**src/rtl/bcd_display_driver_if.sv**
```systemverilog
// Handshake and result bundle between the max-search stage and the BCD display driver.
// The master supplies start/data_in; the slave returns status, BCD digits and segments.
interface bcd_display_driver_if #(
    parameter int DATA_WIDTH = 8
);
    logic                  start;
    logic [DATA_WIDTH-1:0] data_in;
    logic                  busy;
    logic                  done;
    logic [15:0]           bcd_out;
    logic [6:0]            display_data_unidades;
    logic [6:0]            display_data_decenas;
    logic [6:0]            display_data_centenas;
    logic [6:0]            display_data_miles;

    modport master (
        output start,
        output data_in,
        input  busy,
        input  done,
        input  bcd_out,
        input  display_data_unidades,
        input  display_data_decenas,
        input  display_data_centenas,
        input  display_data_miles
    );

    modport slave (
        input  start,
        input  data_in,
        output busy,
        output done,
        output bcd_out,
        output display_data_unidades,
        output display_data_decenas,
        output display_data_centenas,
        output display_data_miles
    );
endinterface

```
**src/rtl/bcd_display_driver.sv**
```systemverilog
// Sequential binary-to-BCD converter (shift-add-3, one bit per enabled cycle)
// driving four registered active-low 7-segment displays.
//
// state   | meaning
// --------+-----------------------------------------------------------
// IDLE    | waiting for start; outputs hold the last converted value
// CONVERT | one add-3 correction plus left shift per enabled edge
// DONE    | latch digits and segment encodings, pulse done, back to IDLE
module bcd_display_driver #(
    parameter int DATA_WIDTH    = 8,
    parameter bit BLANK_LEADING = 1'b0
) (
    input  logic                 clk,
    input  logic                 rst,
    input  logic                 ce,
    bcd_display_driver_if.slave  bus
);

    localparam int CNT_W = 4;
    localparam logic [6:0] SEG_ZERO  = 7'b1000000;
    localparam logic [6:0] SEG_BLANK = 7'b1111111;

    typedef enum logic [1:0] {
        IDLE    = 2'd0,
        CONVERT = 2'd1,
        DONE    = 2'd2
    } state_t;

    state_t                   state;
    logic [DATA_WIDTH-1:0]    shift_reg;
    logic [15:0]              acc;
    logic [CNT_W-1:0]         cnt;

    logic [15:0]              corrected;
    logic [15+DATA_WIDTH:0]   shifted;
    logic                     blank_miles;
    logic                     blank_centenas;
    logic                     blank_decenas;

    // Active-low gfedcba encoding; anything above 9 or a blanked digit is dark.
    function automatic logic [6:0] seg7(input logic [3:0] digit, input logic blank);
        logic [6:0] seg;
        if (blank) begin
            seg = SEG_BLANK;
        end else begin
            case (digit)
                4'd0:    seg = 7'b1000000;
                4'd1:    seg = 7'b1111001;
                4'd2:    seg = 7'b0100100;
                4'd3:    seg = 7'b0110000;
                4'd4:    seg = 7'b0011001;
                4'd5:    seg = 7'b0010010;
                4'd6:    seg = 7'b0000010;
                4'd7:    seg = 7'b1111000;
                4'd8:    seg = 7'b0000000;
                4'd9:    seg = 7'b0010000;
                default: seg = SEG_BLANK;
            endcase
        end
        return seg;
    endfunction

    // Add-3 on every nibble that is 5 or more, then shift {acc, shift_reg} left by one.
    always_comb begin
        corrected = acc;
        for (int n = 0; n < 4; n++) begin
            if (acc[4*n +: 4] >= 4'd5) begin
                corrected[4*n +: 4] = acc[4*n +: 4] + 4'd3;
            end
        end
        shifted = {corrected, shift_reg} << 1;
    end

    // Leading-zero blanking cascades down from miles; unidades always shows.
    always_comb begin
        blank_miles    = BLANK_LEADING && (acc[15:12] == 4'd0);
        blank_centenas = blank_miles    && (acc[11:8] == 4'd0);
        blank_decenas  = blank_centenas && (acc[7:4]  == 4'd0);
    end

    // Conversion FSM with registered status, digits and segment outputs.
    always_ff @(posedge clk or negedge rst) begin
        if (!rst) begin
            state                     <= IDLE;
            shift_reg                 <= '0;
            acc                       <= '0;
            cnt                       <= '0;
            bus.busy                  <= 1'b0;
            bus.done                  <= 1'b0;
            bus.bcd_out               <= '0;
            bus.display_data_unidades <= SEG_ZERO;
            bus.display_data_decenas  <= BLANK_LEADING ? SEG_BLANK : SEG_ZERO;
            bus.display_data_centenas <= BLANK_LEADING ? SEG_BLANK : SEG_ZERO;
            bus.display_data_miles    <= BLANK_LEADING ? SEG_BLANK : SEG_ZERO;
        end else if (ce) begin
            case (state)
                IDLE: begin
                    bus.done <= 1'b0;
                    if (bus.start) begin
                        shift_reg <= bus.data_in;
                        acc       <= '0;
                        cnt       <= CNT_W'(DATA_WIDTH);
                        bus.busy  <= 1'b1;
                        state     <= CONVERT;
                    end
                end
                CONVERT: begin
                    acc       <= shifted[15+DATA_WIDTH:DATA_WIDTH];
                    shift_reg <= shifted[DATA_WIDTH-1:0];
                    cnt       <= cnt - 1'b1;
                    if (cnt == CNT_W'(1)) begin
                        state <= DONE;
                    end
                end
                DONE: begin
                    bus.bcd_out               <= acc;
                    bus.display_data_unidades <= seg7(acc[3:0],   1'b0);
                    bus.display_data_decenas  <= seg7(acc[7:4],   blank_decenas);
                    bus.display_data_centenas <= seg7(acc[11:8],  blank_centenas);
                    bus.display_data_miles    <= seg7(acc[15:12], blank_miles);
                    bus.done                  <= 1'b1;
                    bus.busy                  <= 1'b0;
                    state                     <= IDLE;
                end
                default: begin
                    bus.busy <= 1'b0;
                    bus.done <= 1'b0;
                    state    <= IDLE;
                end
            endcase
        end
    end

endmodule
```
**src/flat_wrapper.sv**
```systemverilog
// flat-port wrapper written by rule: the top's interface ports become plain ports
module bcd_display_driver_flat 
#(
    parameter int DATA_WIDTH    = 8,
    parameter bit BLANK_LEADING = 1'b0
)
  (clk, rst, ce, bus_start, bus_data_in, bus_busy, bus_done, bus_bcd_out, bus_display_data_unidades, bus_display_data_decenas, bus_display_data_centenas, bus_display_data_miles);
  bcd_display_driver_if #(.DATA_WIDTH(DATA_WIDTH)) bus_i ();
  input  logic clk;
  input  logic rst;
  input  logic ce;
  input wire logic [$bits(bus_i.start)-1:0] bus_start;
  input wire logic [$bits(bus_i.data_in)-1:0] bus_data_in;
  output wire logic [$bits(bus_i.busy)-1:0] bus_busy;
  output wire logic [$bits(bus_i.done)-1:0] bus_done;
  output wire logic [$bits(bus_i.bcd_out)-1:0] bus_bcd_out;
  output wire logic [$bits(bus_i.display_data_unidades)-1:0] bus_display_data_unidades;
  output wire logic [$bits(bus_i.display_data_decenas)-1:0] bus_display_data_decenas;
  output wire logic [$bits(bus_i.display_data_centenas)-1:0] bus_display_data_centenas;
  output wire logic [$bits(bus_i.display_data_miles)-1:0] bus_display_data_miles;
  assign bus_i.start = bus_start;
  assign bus_i.data_in = bus_data_in;
  assign bus_busy = bus_i.busy;
  assign bus_done = bus_i.done;
  assign bus_bcd_out = bus_i.bcd_out;
  assign bus_display_data_unidades = bus_i.display_data_unidades;
  assign bus_display_data_decenas = bus_i.display_data_decenas;
  assign bus_display_data_centenas = bus_i.display_data_centenas;
  assign bus_display_data_miles = bus_i.display_data_miles;
  bcd_display_driver #(.DATA_WIDTH(DATA_WIDTH), .BLANK_LEADING(BLANK_LEADING)) u_core (.clk(clk), .rst(rst), .ce(ce), .bus(bus_i));
endmodule
```
**config.mk**
```make
export PLATFORM = asap7
export DESIGN_NAME = bcd_display_driver_flat
export DESIGN_NICKNAME = d
export VERILOG_FILES = /design/src/rtl/bcd_display_driver_if.sv /design/src/rtl/bcd_display_driver.sv /design/src/flat_wrapper.sv
export SDC_FILE = /design/constraint.sdc
export NUM_CORES = 1
export LEC_CHECK = 0
export BUFFER_PORTS_ARGS = -buffer_cell BUFx2_ASAP7_75t_R
export CORE_MARGIN = 1
export CORE_UTILIZATION = 60
export CORNER = WC
export DETAILED_ROUTE_END_ITERATION = 12
export HOLD_SLACK_MARGIN = 15.0
export PLACE_DENSITY_LB_ADDON = 0.25
export RECOVER_POWER = 100
export SLEW_MARGIN = 10
export SYNTH_ARGS = -nofsm -noshare
export SYNTH_HDL_FRONTEND = slang
export SYNTH_SLANG_ARGS = --single-unit
```
**constraint.sdc**
```tcl
# times in ps, capacitances in fF
create_clock -name clk -period 1070 [get_ports clk]
set_input_delay 214 -clock clk [delete_from_list [all_inputs] [get_ports clk]]
set_output_delay 214 -clock clk [all_outputs]
set_load 1 [all_outputs]
```
# Word level (Yosys, flattened, before mapping)
# Memory sizes are Yosys's and may differ from the RTL's. A register that Yosys moved wholly into a read port is not among the register bits.
# Index checks and enable logic that the tools add are counted.
# classes
div_mod_pow	0
eq_ne	5
n_lt_le_gt_ge	4
shifts	0
n_bitwise	1
reduce_logical	11
addsub	5
n_mux	16
n_mul	0
# op_table
operator	count
16-bit case mux with 2 select lines	1
4-bit by 3-bit greater-or-equal comparator with 1-bit output (second input constant)	4
16-bit 2-to-1 mux	1
4-bit 2-to-1 mux	4
8-bit case mux with 2 select lines	1
4-bit by 2-bit adder with 4-bit output (second input constant)	3
3-bit AND reduction	3
8-bit 2-to-1 mux	1
4-bit case mux with 2 select lines	1
4-bit by 1-bit == test with 1-bit output (second input constant)	1
1-bit zero test	4
2-bit 2-to-1 mux	2
1-bit case mux with 2 select lines	2
2-bit case mux with 2 select lines	1
2-bit AND reduction	2
4-bit by 1-bit subtractor with 4-bit output (second input constant)	1
3-bit by 2-bit adder with 3-bit output (second input constant)	1
3-bit 2-to-1 mux	1
2-bit by 1-bit == test with 1-bit output (second input constant)	1
2-bit == test (second input constant)	1
2-bit zero test	1
2-bit by 1-bit != test with 1-bit output (second input constant)	1
2-bit != test (second input constant)	1
2-bit nonzero test	1
2 further kinds	2
# word_totals
ramBits	0
memories	4
reg_bits	48
out_inout_bits	46
word_cells	53
mem_bits_ro	448
latchBits	0
# memory_table
memory	words	width	rd	rd_ports_with_merged_regs	write_ports	line_no	rtl
(no name shown)	16	7	1	1	0	bcd_display_driver.sv:46	case (digit)
(no name shown)	16	7	1	1	0	bcd_display_driver.sv:46	
(no name shown)	16	7	1	1	0	bcd_display_driver.sv:46	
(no name shown)	16	7	1	1	0	bcd_display_driver.sv:46	

# Logic depth before layout (Yosys ltp)
# Gate-level depths: netlist (run 1).
# logic_depth
depth_word	3
ltp_mapped	6
depth_no_buf	4

# Worst setup path before layout (run 1)
# OpenSTA, ideal clock, no wires.
# synth_path
path_type	in2reg
from	input ce
to	register u_core.cnt[2]
stages	5
setup_slack_ps	617.8
t_arrival_ps	414.5
n_path_buf	2
path_cell_list	BUFx3 -> OA211x2 -> BUFx3 -> OA211x2 -> AOI21x1
# synth_via
elab_chain_len	1
# synth_rtl
element	line_no	rtl
start: declaration	flat_wrapper.sv:11	input logic ce;
3-bit AND reduction (no line)	n/a	
end signal: assignment	bcd_display_driver.sv:102	cnt <= CNT_W'(DATA_WIDTH);
end signal: assignment	bcd_display_driver.sv:110	cnt <= cnt - 1'b1;
end: declaration	bcd_display_driver.sv:32	logic [CNT_W-1:0] cnt;
# No other way between the ends.
# A chain may end at the register's enable or synchronous reset.

# Worst setup path in the final report (run 1)
# layout_path
from	register u_core.state[1]
to	register, netlist name u_core.bus.display_data_miles[0]
# layout_via
elab_chain_len	2
# layout_rtl
element	line_no	rtl
start: declaration	bcd_display_driver.sv:29	state_t state;
start signal: assignment	bcd_display_driver.sv:84	state <= IDLE;
start signal: assignment	bcd_display_driver.sv:104	state <= CONVERT;
start signal: assignment	bcd_display_driver.sv:112	state <= DONE;
2-bit == test	n/a	
2-bit AND reduction (no line)	n/a	
# No other way between the ends.

==> results of run 1 <==
==> worst paths after layout <==
check	start	endpoint	cells after the start	slack, ps
setup / recovery	u_core.state[1]	u_core.bus.display_data_miles[0]	5	454
hold / removal	u_core.bus.display_data_centenas[2]	u_core.bus.display_data_centenas[2]	1	81
setup reg to reg	u_core.state[1]	u_core.bus.display_data_miles[0]	5	454
hold reg to reg	u_core.bus.display_data_centenas[2]	u_core.bus.display_data_centenas[2]	1	81
max in group asynchronous	rst	u_core.bus.display_data_miles[6]	2	603
min in group asynchronous	rst	u_core.bus.bcd_out[12]	1	161
==> placed cells by master, fill, tap and decap left out <==
master | Yosys | layout
XNOR2x2 | 4 | 4
OA211x2 | 15 | 15
TIEHIx1 | 1 | 76
DFFASRHQNx1 | 76 | 76
INVx1 | 72 | 73
AO21x2 | 1 | 1
OAI21x1 | 10 | 10
OAI22x1 | 9 | 9
BUFx8 | 0 | 1
AND2x2 | 11 | 11
NAND2x1 | 35 | 35
OR2x2 | 11 | 11
OR3x1 | 17 | 17
AND4x1 | 6 | 6
AOI21x1 | 27 | 27
OA22x2 | 2 | 2
AND3x1 | 14 | 14
INVx2 | 2 | 1
NAND3x1 | 3 | 3
AOI22x1 | 5 | 5
BUFx2 | 35 | 73
NOR2x1 | 2 | 2
AO32x1 | 7 | 7
AO22x1 | 1 | 1
OA21x2 | 33 | 33
OR5x1 | 1 | 1
AO21x1 | 37 | 37
XOR2x2 | 3 | 3
BUFx10 | 0 | 2
==> power by group through the flow <==
stage                     logic (uW)  clock network (uW)  registers, uW
after global placement           141                   0            144
final                            142                38.9            142
after global routing             150                41.6            145
after CTS                        143                39.3            142
after floorplan                  139                   0            125
after detailed placement         142                   0            145
==> area by class of cell <==
class | count | share of cell area
sequential | 76 | 0.413
multi-input combinational | 254 | 0.377
timing repair buffer | 60 | 0.0627
tie | 76 | 0.0477
inverter | 74 | 0.0466
tap | 74 | 0.0310
clock buffer | 16 | 0.0220
==> through the flow <==
step	util	instances	cell area, um^2
2_1_floorplan	-	523	65.1
3_3_place_gp	0.676	614	68.2
3_5_place_dp	0.676	614	68.2
4_1_cts	0.692	630	69.8
5_1_grt	0.691	630	69.7
6_report	0.691	630	69.7
==> routing by layer <==
| layer | routed length (um) | GRT usage |
|---|---|---|
| M2 | 388 | 0.198 |
| M3 | 506 | 0.170 |
| M4 | 81 | 0.0188 |
| M5 | 41 | 0.0356 |
| M6 | 0 | 0 |
| M7 | 0 | 0 |
==> logic make-up (layout without fill, tap and decap cells) <==
group,count (synthesis),count (layout)
other,1,76
AO/OA/AOI/OAI,147,147
XOR/XNOR,7,7
buffers and inverters,117,150
flip-flops,76,76
AND/OR/NAND/NOR,100,100
==> out/results.txt, run 1 <==
Post-synthesis xor/xnor area fraction: 0.0181
Layout Skew: 9.12 ps
Worst slew margin: -0.00672
Distinct cell type count after synthesis: 29
Fin crit share: 0.576
Simple-gate share of the synthesized area: 0.147
Outcome: complete, but fails checks
Die X-Extent: 12.2 um
CP max stage delay: 168 ps
Antenna-violating nets left: 0
Global-route wire length before repair: 1.68 mm
Adder-cell share of the synthesized area: 0
Routed wire length: 1.02 mm
Clock sinks: 76
Final net count: 563
Max Cap Viol: 0
Hold slack: 81.3 ps
Seq/Total Area, Yosys: 0.466
Clk Latency, worst-skew pair: 97 ps
Vias per inst: 6.71
Final setup viols: 0
Hold_buf cts: 0
DP Worst Slack: 426 ps
Comb pwr share: 0.440
Detailed-route via count: 4227
DRT iter0 DRCs: 187
# resized after CTS: 0
Clock-pin slew of the registers on the worst-case setup and hold paths: 54 ps
Initial core utilization: 0.613
Worst-path maximum fanout: 51
Fmax: 1620 MHz
Kind of critical path: reg2reg
Pwr dens: 4640 nW/um^2
Synth area leader: DFFASRHQNx1
Yosys warns: 1
All-layer global routing usage: 0.0854
Post-synthesis cell count: 448
Num CTS Buffers: 9
CP Capture Type: register
Synthesized area: 61.9 um^2
Compound-Gate Fraction of Synth Area: 0.259
Post-synth top cells: DFFASRHQNx1, INVx1, AO21x1
Avg Inst Size Synth: 0.138 um^2
CP Buf/Inv Count: 2
Area of the multi-input gates: 26.3 um^2
Final TNS setup: 0 ps
Fill count: 579
Failing checks: slew limit
Slowest CP cell: BUFx2
Final Critical Period: 616 ps
Internal Power: 203 uW
IO Pins: 58
Final Hold Viols: 0
Setup bufs post-CTS: 0
DIE AREA: 148 um^2
Critical Path RT: 1160 ps
Layout area overhead: 12.7%
Overall Power: 324 uW
Reg area: 28.8 um^2
WP data arrival: 707 ps
Detail Placement HPWL: 723 um
Sw power: 120 uW
Num rows: 37
Async SR Flop Fraction: 1.00
Worst hold path type: reg2reg
Die Span Y: 12.2 um
Static Leak: 0.639 uW
GRT overflow: 0
Post-route DRC: 0
CP startpoint kind: register
Routability cong.: 0.535
VDD IR-drop max: 1.98 mV
Sw Share: 0.371
H-tree level count: 3
#FFs+latches synth: 76
Core area: 101 um^2
Largest net degree at the start of global routing: 52
PnR worst setup slack: 454 ps
Final slew viol count: 23
RSZ-0062 raised after global routing: false
Post-synth top area share: 0.466
Top Family by Delay on Critical Path: buffers and inverters
Layout cell share with drive strength beyond 1: 0.282
CP cell instances: INVx2 > AND3x1 > BUFx2 > AND4x1 > AOI21x1
Ant diodes: 0
Drt first pass iters: 4
Clock group share of total power: 0.120
Clk root buf: BUFx2
Max Root-Sink Buffers: 2
Largest family of logic cells by synthesized area: compound AO/OA/AOI/OAI gates
Sequential power share: 0.440
Main area contributors after synthesis: DFFASRHQNx1, OA21x2, AO21x1
Vias in the first global route: 3757
Post-DR wirelength/cell: 1.61 um
Ys flop type: DFFASRHQNx1
Worst-Margin Slew: 322 ps
CTS tree: done
Port bufs: 57
Most frequent cell after synthesis: DFFASRHQNx1
Power figures use the tool's default switching activity.
==> inputs of run 2 (changes only) <==
--- a/config.mk
+++ b/config.mk
@@ -5,9 +5,10 @@
 export SDC_FILE = /design/constraint.sdc
 export NUM_CORES = 1
 export LEC_CHECK = 0
+export ABC_AREA = 1
 export BUFFER_PORTS_ARGS = -buffer_cell BUFx2_ASAP7_75t_R
 export CORE_MARGIN = 1
-export CORE_UTILIZATION = 60
+export CORE_UTILIZATION = 59
 export CORNER = WC
 export DETAILED_ROUTE_END_ITERATION = 12
 export HOLD_SLACK_MARGIN = 15.0
==> constraint.sdc (replaced) <==
# times in ps, capacitances in fF
create_clock -name clk -period 624 [get_ports clk]
set_input_delay 124.8 -clock clk [delete_from_list [all_inputs] [get_ports clk]]
set_output_delay 124.8 -clock clk [all_outputs]
set_load 1 [all_outputs]
==> out/results.txt, run 2 <==
Layout Skew: 8.73 ps (-0.383 ps)
CTS tree: done
Outcome: complete, but fails checks
Static Leak: 0.637 uW (-0.37%)
Worst-Margin Slew: 352 ps (+30.3 ps)
Antenna-violating nets left: 0 (unchanged)
Ant diodes: 0 (unchanged)
Worst setup path start: u_core.state[0]
Wire length on M4: 97 um (+20%)
Top Family by Delay on Critical Path: simple AND/OR/NAND/NOR gates
IO Pins: 58 (unchanged)
Most frequent cell after synthesis: DFFASRHQNx1
Fill count: 625 (+7.9%)
Layout cell share with drive strength beyond 1: 0.223 (-0.0596)
Initial core utilization: 0.609 (-0.00433)
Slowest CP cell: NOR2x1
Final Critical Period: 538 ps (-78.8 ps)
Synth area leader: DFFASRHQNx1
#FFs+latches synth: 76 (unchanged)
Setup bufs post-CTS: 0 (unchanged)
Clk root buf: BUFx2
Die Span Y: 12.6 um (+3.3%)
Largest net degree at the start of global routing: 42 (-19%)
Ys flop type: DFFASRHQNx1
DIE AREA: 158 um^2 (+6.8%)
CP Buf/Inv Count: 1 (-1)
Area of the multi-input gates: 29.9 um^2 (+14%)
Clock sinks: 76 (unchanged)
Vias in the first global route: 4018 (+6.9%)
Final net count: 606 (+7.6%)
Detail Placement HPWL: 802 um (+11%)
WP data arrival: 603 ps (-104 ps)
Post-synth top area share: 0.438 (-0.0278)
Max Root-Sink Buffers: 2 (unchanged)
Fmax: 1860 MHz (+15%)
Port bufs: 57 (unchanged)
H-tree level count: 3 (unchanged)
Final slew viol count: 20 (-13%)
Routability cong.: 0.552 (+3.1%)
Worst hold path type: in2reg
CP startpoint kind: register
Finished Cell Area: 74.1 um^2 (+6.3%)
Reg area: 28.8 um^2 (unchanged)
CP max stage delay: 155 ps (-13 ps)
Max Cap Viol: 0 (unchanged)
Global-route wire length before repair: 1.83 mm (+9.0%)
# resized after CTS: 0 (unchanged)
DP Area: 72.9 um^2 (+6.9%)
Reg-to-Reg Start: u_core.state[0]
Detailed-route via count: 4201 (-0.62%)
Clk Latency, worst-skew pair: 96 ps (about the same)
Core area: 108 um^2 (+7.1%)
Die X-Extent: 12.6 um (+3.3%)
CP Capture Type: register
Worst-path maximum fanout: 25 (-51%)
All-layer global routing usage: 0.0863 (+0.000824)
Final setup viols: 0 (unchanged)
Fin crit share: 0.861 (+0.285)
Seq/Total Area, Yosys: 0.438 (-0.0278)
Num rows: 38 (+2.7%)
Pwr dens: 8410 nW/um^2 (+81%)
Post-synth top cells: DFFASRHQNx1, INVx1, NAND2x1
GRT overflow: 0 (unchanged)
Post-route DRC: 0 (unchanged)
Critical Path RT: 689 ps (-471 ps)
Avg Inst Size Synth: 0.140 um^2 (+1.1%)
Kind of critical path: reg2reg
Worst slew margin: -0.101 (-0.0945)
Clock-pin slew of the registers on the worst-case setup and hold paths: 52 ps (-2 ps)
Failing checks: slew limit
Distinct cell type count after synthesis: 31 (+6.9%)
Synthesized area: 65.8 um^2 (+6.3%)
Yosys warns: 1 (unchanged)
Vias per inst: 6.24 (-7.0%)
DRT iter0 DRCs: 121 (-35%)
Commonest non-fill, non-tap cells in the layout: DFFASRHQNx1, TIEHIx1, INVx1
RSZ-0062 raised after global routing: false
Num CTS Buffers: 9 (unchanged)
Final Hold Viols: 0 (unchanged)
M2 wire length: 404 um (+4.1%)
Final TNS setup: 0 ps (unchanged)
Post-DR wirelength/cell: 1.58 um (-2.0%)
Reg2reg setup slack: 86 ps (-367 ps)
CP cell instances: NAND2x2 > NOR2x1 > BUFx6f > NOR2x1 > AOI21x1
Most used cell, CP: NOR2x1
Routed wire length: 1.07 mm (+4.7%)
M3 WL: 522 um (+3.2%)
Post-synthesis cell count: 471 (+5.1%)
Hold_buf cts: 0 (unchanged)
Layout area overhead: 12.6% (about the same)
VDD IR-drop max: 3.45 mV (+75%)
Drt first pass iters: 4 (unchanged)
Async SR Flop Fraction: 1.00 (unchanged)
Main area contributors after synthesis: DFFASRHQNx1, NAND2x1, NOR2x1
Hold_sp: bus_data_in[0]
run 2: cell count changes after synthesis, moves of 8 or more:
cell	delta
NOR2x1	+53
OAI21x1	+31
BUFx2	-28
NAND2x1	+24
OA21x2	-21
OA211x2	-15
AO21x1	-14
OR3x1	-14
OR2x2	-11
NAND2x2	+9
AO21x2	+8
run 2: final cells by class:
type,instances,share of cell area
multi-input combinational,290,0.404
sequential,76,0.389
timing repair buffer,62,0.0622
inverter,79,0.0486
tie,76,0.0449
tap,76,0.0299
clock buffer,14,0.0215
run 2: path summary, 6_finish.rpt:
check / end / cells past startpoint
setup / recovery: u_core.bus.display_data_unidades[3] / 5
setup reg to reg: u_core.bus.display_data_unidades[3] / 5
max in group asynchronous: u_core.bus.bcd_out[14] / 2
min in group asynchronous: u_core.bus.display_data_miles[0] / 1
hold reg to reg: u_core.bus.display_data_unidades[4] / 1
hold / removal: u_core.shift_reg[0] / 2
run 2: kinds of logic (layout without fill, tap and decap cells):
kind of cell / Yosys count / count (layout) / share of synthesized area
and+or+nand+nor: 161 / 161 / 0.239
AOI/OAI and AO/OA: 125 / 125 / 0.212
buffers and inverters: 104 / 155 / 0.101
DFF: 76 / 76 / 0.438
xor gates and xnor gates: 4 / 4 / 0.00975
other: 1 / 76 / 0.000665
run 2: metal layers:
layer / track usage / part of all wire / vias up
M1: - / - / 1634
M2: 0.207 / 0.38 / 2292
M3: 0.165 / 0.49 / 230
M4: 0.0202 / 0.091 / 45
M5: 0.0333 / 0.038 / 0
M6: 0 / 0 / 0
M7: 0 / 0 / -
run 2: stage by stage:
stage                     hold WS, ps  cells  worst slack (ps)   util  total power (uW)
after floorplan                  79.1    546               268      -               508
after global placement           83.8    659               152  0.675               555
after detailed placement         84.5    659               151  0.675               560
after CTS                        51.9    673               163  0.690               628
after global routing             45.0    673              73.2  0.686               652
final                            54.9    673              86.5  0.686               623
run 2: report_power, final:
part / leakage, uW / total [uW] / switching (uW) / internal [uW]
clock: 0.0269 / 70.1 / 35.6 / 34.4
combinational: 0.429 / 313 / 170 / 142
sequential: 0.181 / 240 / 55.2 / 184
